## src/rtl/kernel_loader.sv

```systemverilog
// Kernel memory loader: reads DRAM words and unpacks them into rows of a selected kernel memory.
// One read is outstanding at a time, and each word supplies up to floor(DRAM_DATA_BITS/KER_WIDTH) rows.
module kernel_loader #(
   parameter int unsigned KER_NUM        = 3,
   parameter int unsigned KER_WIDTH      = 75,
   parameter int unsigned KER_ADDR_BITS  = 11,
   parameter int unsigned DRAM_DATA_BITS = 512,
   parameter int unsigned DRAM_ADDR_BITS = 29
) (
   input  logic                      clk,
   input  logic                      rst_n,
   input  logic                      start,
   input  logic [1:0]                cfg_sel,
   input  logic [DRAM_ADDR_BITS-1:0] cfg_addr,
   input  logic [KER_ADDR_BITS:0]    cfg_rows,
   output logic                      busy,
   output logic                      done,
   output logic                      error,
   output logic                      dram_rd_req,
   output logic [DRAM_ADDR_BITS-1:0] dram_rd_addr,
   input  logic                      dram_rd_ack,
   input  logic                      dram_rd_valid,
   input  logic [DRAM_DATA_BITS-1:0] dram_rd_data,
   output logic [KER_NUM-1:0]        ker_wr_en,
   output logic [KER_ADDR_BITS-1:0]  ker_wr_addr,
   output logic [KER_WIDTH-1:0]      ker_wr_data
);

   localparam int unsigned ROWS_PER_WORD = DRAM_DATA_BITS / KER_WIDTH;
   localparam int unsigned USED_BITS     = ROWS_PER_WORD * KER_WIDTH;
   localparam int unsigned K_W           = (ROWS_PER_WORD > 1) ? $clog2(ROWS_PER_WORD) : 1;
   localparam int unsigned CNT_W         = KER_ADDR_BITS + 1;

   typedef enum logic [2:0] {IDLE, REQ, WAIT, UNPACK, FIN} state_t;

   state_t                    state_q, state_d;
   logic [1:0]                sel_q, sel_d;
   logic [DRAM_ADDR_BITS-1:0] addr_q, addr_d;
   logic [CNT_W-1:0]          rows_q, rows_d;
   logic [CNT_W-1:0]          cnt_q, cnt_d;
   logic [K_W-1:0]            k_q, k_d;
   logic [DRAM_DATA_BITS-1:0] word_q, word_d;
   logic                      err_q, err_d;
   logic                      busy_q, busy_d;
   logic                      done_q, done_d;
   logic                      req_q, req_d;
   logic [KER_NUM-1:0]        wr_en_q, wr_en_d;
   logic [KER_ADDR_BITS-1:0]  wr_addr_q, wr_addr_d;
   logic [KER_WIDTH-1:0]      wr_data_q, wr_data_d;
   logic [KER_WIDTH-1:0]      row_data;

   // Next state; outputs are derived from the next-state values so they line up with the state.
   always_comb begin
      state_d  = state_q;
      sel_d    = sel_q;
      addr_d   = addr_q;
      rows_d   = rows_q;
      cnt_d    = cnt_q;
      k_d      = k_q;
      word_d   = word_q;
      err_d    = err_q;
      row_data = '0;

      case (state_q)
         IDLE: begin
            if (start) begin
               sel_d   = cfg_sel;
               addr_d  = cfg_addr;
               rows_d  = cfg_rows;
               cnt_d   = '0;
               k_d     = '0;
               err_d   = !(32'(cfg_sel) < KER_NUM);
               state_d = REQ;
            end
         end
         REQ: begin
            // Empty or invalid loads pass through here without ever raising a request.
            if ((rows_q == '0) || !(32'(sel_q) < KER_NUM)) begin
               state_d = FIN;
            end else if (req_q && dram_rd_ack) begin
               state_d = WAIT;
            end
         end
         WAIT: begin
            if (dram_rd_valid) begin
               word_d  = dram_rd_data;
               k_d     = '0;
               state_d = UNPACK;
            end
         end
         UNPACK: begin
            cnt_d = cnt_q + CNT_W'(1);
            if (cnt_d == rows_q) begin
               state_d = FIN;
            end else if (k_q == K_W'(ROWS_PER_WORD - 1)) begin
               k_d     = '0;
               addr_d  = addr_q + DRAM_ADDR_BITS'(1);
               state_d = REQ;
            end else begin
               k_d = k_q + K_W'(1);
            end
         end
         FIN:     state_d = IDLE;
         default: state_d = IDLE;
      endcase

      for (int unsigned r = 0; r < ROWS_PER_WORD; r++) begin
         if (k_d == K_W'(r)) row_data = word_d[r*KER_WIDTH +: KER_WIDTH];
      end

      busy_d    = (state_d == REQ) || (state_d == WAIT) || (state_d == UNPACK);
      done_d    = (state_d == FIN);
      req_d     = (state_d == REQ) && (rows_d != '0) && (32'(sel_d) < KER_NUM);
      wr_en_d   = '0;
      wr_addr_d = wr_addr_q;
      wr_data_d = wr_data_q;
      if (state_d == UNPACK) begin
         wr_en_d   = KER_NUM'(1) << sel_d;
         wr_addr_d = cnt_d[KER_ADDR_BITS-1:0];
         wr_data_d = row_data;
      end
   end

   always_ff @(posedge clk or negedge rst_n) begin
      if (!rst_n) begin
         state_q   <= IDLE;
         sel_q     <= '0;
         addr_q    <= '0;
         rows_q    <= '0;
         cnt_q     <= '0;
         k_q       <= '0;
         word_q    <= '0;
         err_q     <= 1'b0;
         busy_q    <= 1'b0;
         done_q    <= 1'b0;
         req_q     <= 1'b0;
         wr_en_q   <= '0;
         wr_addr_q <= '0;
         wr_data_q <= '0;
      end else begin
         state_q   <= state_d;
         sel_q     <= sel_d;
         addr_q    <= addr_d;
         rows_q    <= rows_d;
         cnt_q     <= cnt_d;
         k_q       <= k_d;
         word_q    <= word_d;
         err_q     <= err_d;
         busy_q    <= busy_d;
         done_q    <= done_d;
         req_q     <= req_d;
         wr_en_q   <= wr_en_d;
         wr_addr_q <= wr_addr_d;
         wr_data_q <= wr_data_d;
      end
   end

   // Bits above the last whole row are captured but never unpacked.
   if (USED_BITS < DRAM_DATA_BITS) begin : g_unused
      logic unused_hi;
      assign unused_hi = ^word_q[DRAM_DATA_BITS-1:USED_BITS];
   end

   assign busy         = busy_q;
   assign done         = done_q;
   assign error        = err_q;
   assign dram_rd_req  = req_q;
   assign dram_rd_addr = addr_q;
   assign ker_wr_en    = wr_en_q;
   assign ker_wr_addr  = wr_addr_q;
   assign ker_wr_data  = wr_data_q;

endmodule

```

## config.mk

```make
export PLATFORM = ihp-sg13g2
export DESIGN_NAME = kernel_loader
export DESIGN_NICKNAME = d
export VERILOG_FILES = /design/src/rtl/kernel_loader.sv
export SDC_FILE = /design/constraint.sdc
export NUM_CORES = 1
export LEC_CHECK = 0
export CORE_ASPECT_RATIO = 0.75
export CORE_UTILIZATION = 65
export CTS_BUF_LIST = sg13g2_buf_4 sg13g2_buf_8
export DETAILED_ROUTE_END_ITERATION = 12
export DONT_BUFFER_PORTS = 1
export GPL_ROUTABILITY_DRIVEN = 0
export HOLD_SLACK_MARGIN = 0.15
export PLACE_DENSITY = 0.86
export SLEW_MARGIN = 0
export SYNTH_ARGS = -nofsm -noshare
export SYNTH_HDL_FRONTEND = slang
export SYNTH_SLANG_ARGS = --single-unit
```

## constraint.sdc

```tcl
create_clock -name clk -period 5.75 [get_ports clk]
set_input_delay 0.575 -clock clk [delete_from_list [all_inputs] [get_ports clk]]
set_output_delay 0.575 -clock clk [all_outputs]
set_load 0.005 [all_outputs]
```

==> impl_metrics.csv, run 1 <==
group,metric,value,unit
die,die_h,277,microns
yosys,synth_ff_type,"dfrbpq_1",
clock_tree,cts-resized-gates,0,
detailed_routing,postRouteAntennaNets,0,
yosys,syn_area,50900,sq um
yosys,synth_largest_area_cell,"dfrbpq_1",
sta,grt_setup_unrepaired,"false",
worst_setup_path,crit_buf_inv,3,
worst_setup_path,critical_path.top_delay_family,"compound AO/OA/AOI/OAI gates",
layout,fin_nets,3074,
detailed_routing,drt-wirelength-per-cell,47.8,microns
worst_setup_path,critPathKind,"flip-flop to flip-flop",
worst_setup_path,startpoint_type,"flip-flop",
die,pin_count,682,
sta,finClkSkew,0.0119,ns
place,hpwl,94100,microns
yosys,synth_area_leaders,"dfrbpq_1 (58%), mux2_1 (17%), a22oi_1 (4.0%)",
worst_setup_path,cp_data_arrival_time,3.75,ns
layout,drive_gt1_share,4.49,%
detailed_routing,viasPerCell,8.18,
worst_setup_path,path_max_fanout,8,
sta,tightest_slew,1.24,ns
clock_tree,cts_made_buffers,93,
worst_setup_path,rr_worst_depth,12,
sta,hold_viol_final,0,
worst_setup_path,critPathRequiredTime,5.97,ns
worst_setup_path,cp_cell_sequence,"nand3_1, nor2_1, mux4_1, a21o_1, and4_1, nor2_2, o21ai_1, buf_1, buf_1, buf_1, a221oi_1, a22oi_1",
layout,regArea,29500,sq um
global_routing,grtUsageTotal,15.2,%
die,dieArea,99300,sq um
die,die_w,358,microns
sta,fmax,0.283,GHz
pwr,ir_drop,3150,uV
worst_setup_path,timing.rr.start,"cnt_q[1]",
clock_tree,clk_path_buf_depth,3,
global_routing,grt_pass1_vias,20500,
layout,multi_input_area,18600,sq um
detailed_routing,drcViolationCount,0,
clock_tree,path_clk_slew,0.04,ns
global_routing,antenna_found_initial,0,
place,numPortBuffers,0,
sta,slew_violations,0,
pwr,cellPowerDensity,283,nW/um^2
sta,period_needed,3.53,ns
pwr,p_leak,1880,nW
global_routing,grt-ovfl-total,0,
clock_tree,cts_hold_buf,0,
layout,n_antenna_cell,0,
worst_setup_path,critPathCaptureType,"flip-flop",
yosys,synth-seq-cells,603,
worst_setup_path,crit_start,"cnt_q[1]",
job,maxCapViolations,0,
yosys,ys_types,35,
run_status,outcome,"finished with violations",
worst_setup_path,cp_slowest_cell,"o21ai_1",
yosys,synthCells,2418,
sta,fin_setup_tns,0,ns
worst_setup_path,worstReg2RegEnd,"ker_wr_data[12]",
clock_tree,cts_setup_buffers,0,
die,core_area,76800,sq um
hold_path,worstHoldStart,"word_q[41]",
hold_path,min_path_cells,2,
layout,syn_to_final_growth,3.52,%
worst_setup_path,r2r_slack,2.22,ns
yosys,synth_seq_area_share,58.0,%
global_routing,grt_max_degree,604,
clock_tree,cts_tree,"done",
yosys,syn_nets,2978,
detailed_routing,drtIter0Drc,2032,
detailed_routing,via_count,20600,
yosys,yosys_warnings,1,
global_routing,grt_pass1_wl,171000,microns
run_status,failed_checks,"max-fanout violations",
yosys,synth_area_per_cell,21.1,sq um
die,tapCellCount,0,
sta,period_share,61.4,%
clock_tree,clk_latency,0.35,ns
clock_tree,cts_max_level,4,
clock_tree,cts_sinks,603,
worst_setup_path,critPathMostFrequentCell,"buf_1",
sta,maxSlewHeadroom,50.7,%
detailed_routing,drtPass1Iterations,7,
hold_path,min_to,"word_q[41]",
layout,final_util,68.6,%
die,initial_core_util,66.3,%
hold_path,hold_path.class,"flip-flop to flip-flop",
worst_setup_path,crit_path_max_incr_delay,0.78,ns
sta,drv_fanout,2,
detailed_routing,wirelength,120000,microns
clock_tree,clock_tree.root_cell,"buf_8",
sta,setup_violations,0,
die,rows,63,
yosys,synth_top_area_share,58.0,%
layout,nFillCells,3182,
-- cells in the mapped netlist (9+ instances only) --
library cell	count
nand2_1	136
buf_2	82
a221oi_1	105
and3_1	11
nand4_1	16
o21ai_1	139
nand3_1	29
and4_1	15
or2_1	11
a21oi_1	150
buf_4	24
a21o_1	15
dfrbpq_1	603
buf_8	14
inv_1	94
nor2_1	78
buf_1	114
nand2b_1	9
and2_1	47
a22oi_1	189
mux2_1	464
nor3_1	31
-- sequential cells by signal, summed over array words and instances, names as in the netlist, 2 cells and up --
register	cells
k_q	3
state_q	2
cnt_q	12
ker_wr_data	75
dram_rd_addr	29
rows_q	12
ker_wr_addr	11
word_q	450
ker_wr_en	3
sel_q	2
-- stage by stage --
| stage | instances | setup slack [ns] | hold WS [ns] | total power [W] | instance area (sq um) |
|---|---|---|---|---|---|
| floorplan | 2418 | 3.81 | 0.269 | 0.0116 | 50900 |
| global placement | 2418 | 2.42 | 0.279 | 0.0123 | 50400 |
| detailed placement | 2418 | 2.30 | 0.286 | 0.0126 | 50400 |
| CTS | 2517 | 2.30 | 0.296 | 0.0148 | 52700 |
| global route | 2518 | 2.02 | 0.297 | 0.0155 | 52700 |
| finish | 2518 | 2.22 | 0.295 | 0.0149 | 52700 |
-- area by class of cell --
class                           instances  share of cell area (%)
Clock buffer                           98                    4.39
Clock inverter                          1                  0.0138
Inverter                               94                   0.971
Multi-Input combinational cell       1487                    35.3
Sequential cell                       603                    56.1
Timing Repair Buffer                  235                    3.27
-- report_power, final --
part           internal (W)  switching [W]
Combinational       0.00159        0.00199
Sequential          0.00844       0.000623
Clock               0.00125        0.00104
-- worst max path at each step --
stage	endpoint	cells after the start
floorplan	ker_wr_data[33]	9
global placement	ker_wr_data[44]	12
detailed placement	ker_wr_data[44]	12
CTS	ker_wr_data[44]	12
global route	ker_wr_data[49]	12
finish	ker_wr_data[12]	12
-- placed cells by master, fill, tap and decap left out, types with 78 or more instances in the layout --
cell type / count
a21oi_1: 150
a221oi_1: 105
a22oi_1: 189
buf_1: 234
buf_8: 99
dfrbpq_1: 603
inv_1: 94
mux2_1: 464
nand2_1: 136
nor2_1: 78
o21ai_1: 139
-- per-layer routing --
metal	wire length, microns	part of all wire [%]	up-vias	global-route usage, %
Metal5	142	0.12	-	0
Metal3	56700	47	987	25.4
Metal1	-	-	9425	-
Metal2	56700	47	10200	35.6
Metal4	6760	5.6	26	0.550
-- cell families after synthesis --
family	count (synthesis)	synth area share [%]
AO/OA/AOI/OAI	600	12.6
XOR/XNOR	9	0.257
buffers and inverters	328	5.42
flip-flops	603	58.0
multiplexers	465	16.6
AND/OR/NAND/NOR	413	7.07
-- tightest hold or removal path, cell delays in order, from the launching register on --
cell      delay [ns]
dfrbpq_1        0.17
nand2_1         0.04
nand2_1         0.05
Note: power is estimated with default switching activity, not from simulation.
==> run 2: changes to the inputs <==
CORE_UTILIZATION = 57   (was 65)
PLACE_DENSITY = 0.79   (was 0.86)
clock period = 3.22 ns   (was 5.75 ns; I/O delays follow)
==> impl_metrics.csv, run 2 (synthesis results as in run 1) <==
group,metric,value,unit
place,numPortBuffers,0,
sta,drv_fanout,3,
sta,period_share,91.5,%
place,pre_cts_slack,0.126,ns
pwr,cellPowerDensity,459,nW/um^2
layout,final_cell_mix,"dfrbpq_1 (603), dlygate4sd3_1 (494), mux2_1 (464), buf_1 (236), a22oi_1 (189)",
die,die_w,380,microns
die,core_area,88600,sq um
layout,largest_reg_flops,450,
worst_setup_path,critical_path.top_delay_family,"simple AND/OR/NAND/NOR gates",
clock_tree,clk_latency,0.37,ns
worst_setup_path,critPathCaptureType,"flip-flop",
global_routing,grt_max_degree,604,
sta,setup_violations,0,
detailed_routing,wl_metal2,72800,microns
sta,tightest_slew,1.49,ns
clock_tree,clk_path_buf_depth,3,
detailed_routing,drt-wirelength-per-cell,47.7,microns
clock_tree,cts_tree,"done",
global_routing,grt_pass1_vias,23900,
worst_setup_path,startpoint_type,"flip-flop",
die,dieArea,112000,sq um
detailed_routing,viasPerCell,8.05,
sta,hold_viol_final,0,
die,initial_core_util,57.5,%
worst_setup_path,crit_buf_inv,4,
sta,finClkSkew,0.0114,ns
detailed_routing,drtIter0Drc,2957,
worst_setup_path,path_max_fanout,8,
layout,stdcell_area,61200,sq um
layout,regArea,29500,sq um
worst_setup_path,crit_path_max_incr_delay,0.31,ns
worst_setup_path,critPathKind,"flip-flop to flip-flop",
sta,grt_setup_unrepaired,"false",
worst_setup_path,critPathRequiredTime,3.42,ns
layout,drive_gt1_share,4.79,%
clock_tree,cts_sinks,603,
clock_tree,cts_made_buffers,93,
detailed_routing,drtPass1Iterations,5,
job,maxCapViolations,0,
detailed_routing,wirelength,145000,microns
die,tapCellCount,0,
run_status,failed_checks,"max-fanout violations",
run_status,outcome,"finished with violations",
worst_setup_path,cp_cell_sequence,"nand3_1, nor2_1, mux4_1, a21o_1, nand4_1, buf_1, buf_1, and3_2, buf_1, buf_1, a21oi_1, a22oi_1",
die,pin_count,682,
layout,fin_nets,3603,
sta,worst_slack,0.275,ns
worst_setup_path,cp_data_arrival_time,3.15,ns
global_routing,grt-ovfl-total,0,
layout,n_antenna_cell,0,
pwr,ir_drop,10100,uV
detailed_routing,postRouteAntennaNets,0,
global_routing,grtUsageTotal,16.3,%
clock_tree,cts-resized-gates,0,
place,hpwl,94000,microns
die,rows,68,
layout,nFillCells,3437,
sta,fin_setup_tns,0,ns
hold_path,hold_path.class,"primary input to flip-flop",
detailed_routing,wl_metal4,15700,microns
sta,fmax,0.340,GHz
global_routing,grt_pass1_wl,206000,microns
layout,max_flop_register,"word_q",
worst_setup_path,critPathMostFrequentCell,"buf_1",
sta,whs,0.198,ns
place,post_dp_cell_area,50700,sq um
sta,period_needed,2.94,ns
detailed_routing,drcViolationCount,0,
detailed_routing,metal3WireLength,56600,microns
layout,final_common_cell,"dfrbpq_1",
sta,slew_violations,0,
layout,syn_to_final_growth,20.1,%
clock_tree,clock_tree.root_cell,"buf_8",
detailed_routing,via_count,24500,
sta,maxSlewHeadroom,40.8,%
worst_setup_path,cp_slowest_cell,"nor2_1",
clock_tree,path_clk_slew,0.03,ns
layout,multi_input_area,18600,sq um
global_routing,antenna_found_initial,1,
clock_tree,cts_max_level,4,
pwr,p_leak,2290,nW
die,die_h,294,microns
[run 2: changes by cell type in the layout (fill, tap and decap cells not counted), sizes merged]
cell / change
buf: +34
inv: +2
dlygate4sd3: +494
[run 2: where the power goes]
group | internal, W | switching (W)
registers | 0.0151 | 0.00130
logic | 0.00325 | 0.00417
clock network | 0.00222 | 0.00203
[run 2: final cells by class]
class,count,share of cell area [%]
clock buffer,97,3.74
clock inverter,3,0.0326
inverter,94,0.837
multi-input combinational,1487,30.4
sequential,603,48.3
timing repair buffer,764,16.7
[run 2: worst paths after layout]
kind	startpoint	end	slack, ns	cells past startpoint
hold / removal	cfg_addr[22]	dram_rd_addr[22]	0.20	3
max in group asynchronous	rst_n	word_q[121]	1.17	2
hold reg to reg	word_q[9]	word_q[9]	0.29	2
min in group asynchronous	rst_n	ker_wr_data[68]	0.89	1
setup / recovery	cnt_q[1]	ker_wr_data[35]	0.28	12
setup reg to reg	cnt_q[1]	ker_wr_data[35]	0.28	12
[run 2: metrics by stage]
stage	util (%)	power (W)	instances
after global placement	57.3	0.0222	2450
after floorplan	-	0.0207	2418
after CTS	68.9	0.0271	3043
after detailed placement	57.3	0.0226	2450
final	69.0	0.0280	3048
after global routing	69.0	0.0290	3048
[run 2: repair_timing]
item,in CTS,in global routing
setup buffers,0,2
endpoints found under the setup margin,0,27
endpoints found under the hold margin,495,1
hold buffers,493,1
[run 2: layer usage]
metal   GRT usage, %  up-vias  share of wire, %
Metal4          2.88       42                11
Metal5             0        -              0.15
Metal1             -    10500                 -
Metal2          42.1    12200                50
Metal3          22.5     1826                39
[run 2: worst register-to-register path: cells and delay by family (launching register included)]
kind	cells	stage delay, ns
AO/OA/AOI/OAI	3	0.48
buffers and inverters	4	0.89
flip-flops	1	0.26
multiplexers	1	0.20
AND/OR/NAND/NOR	4	0.95
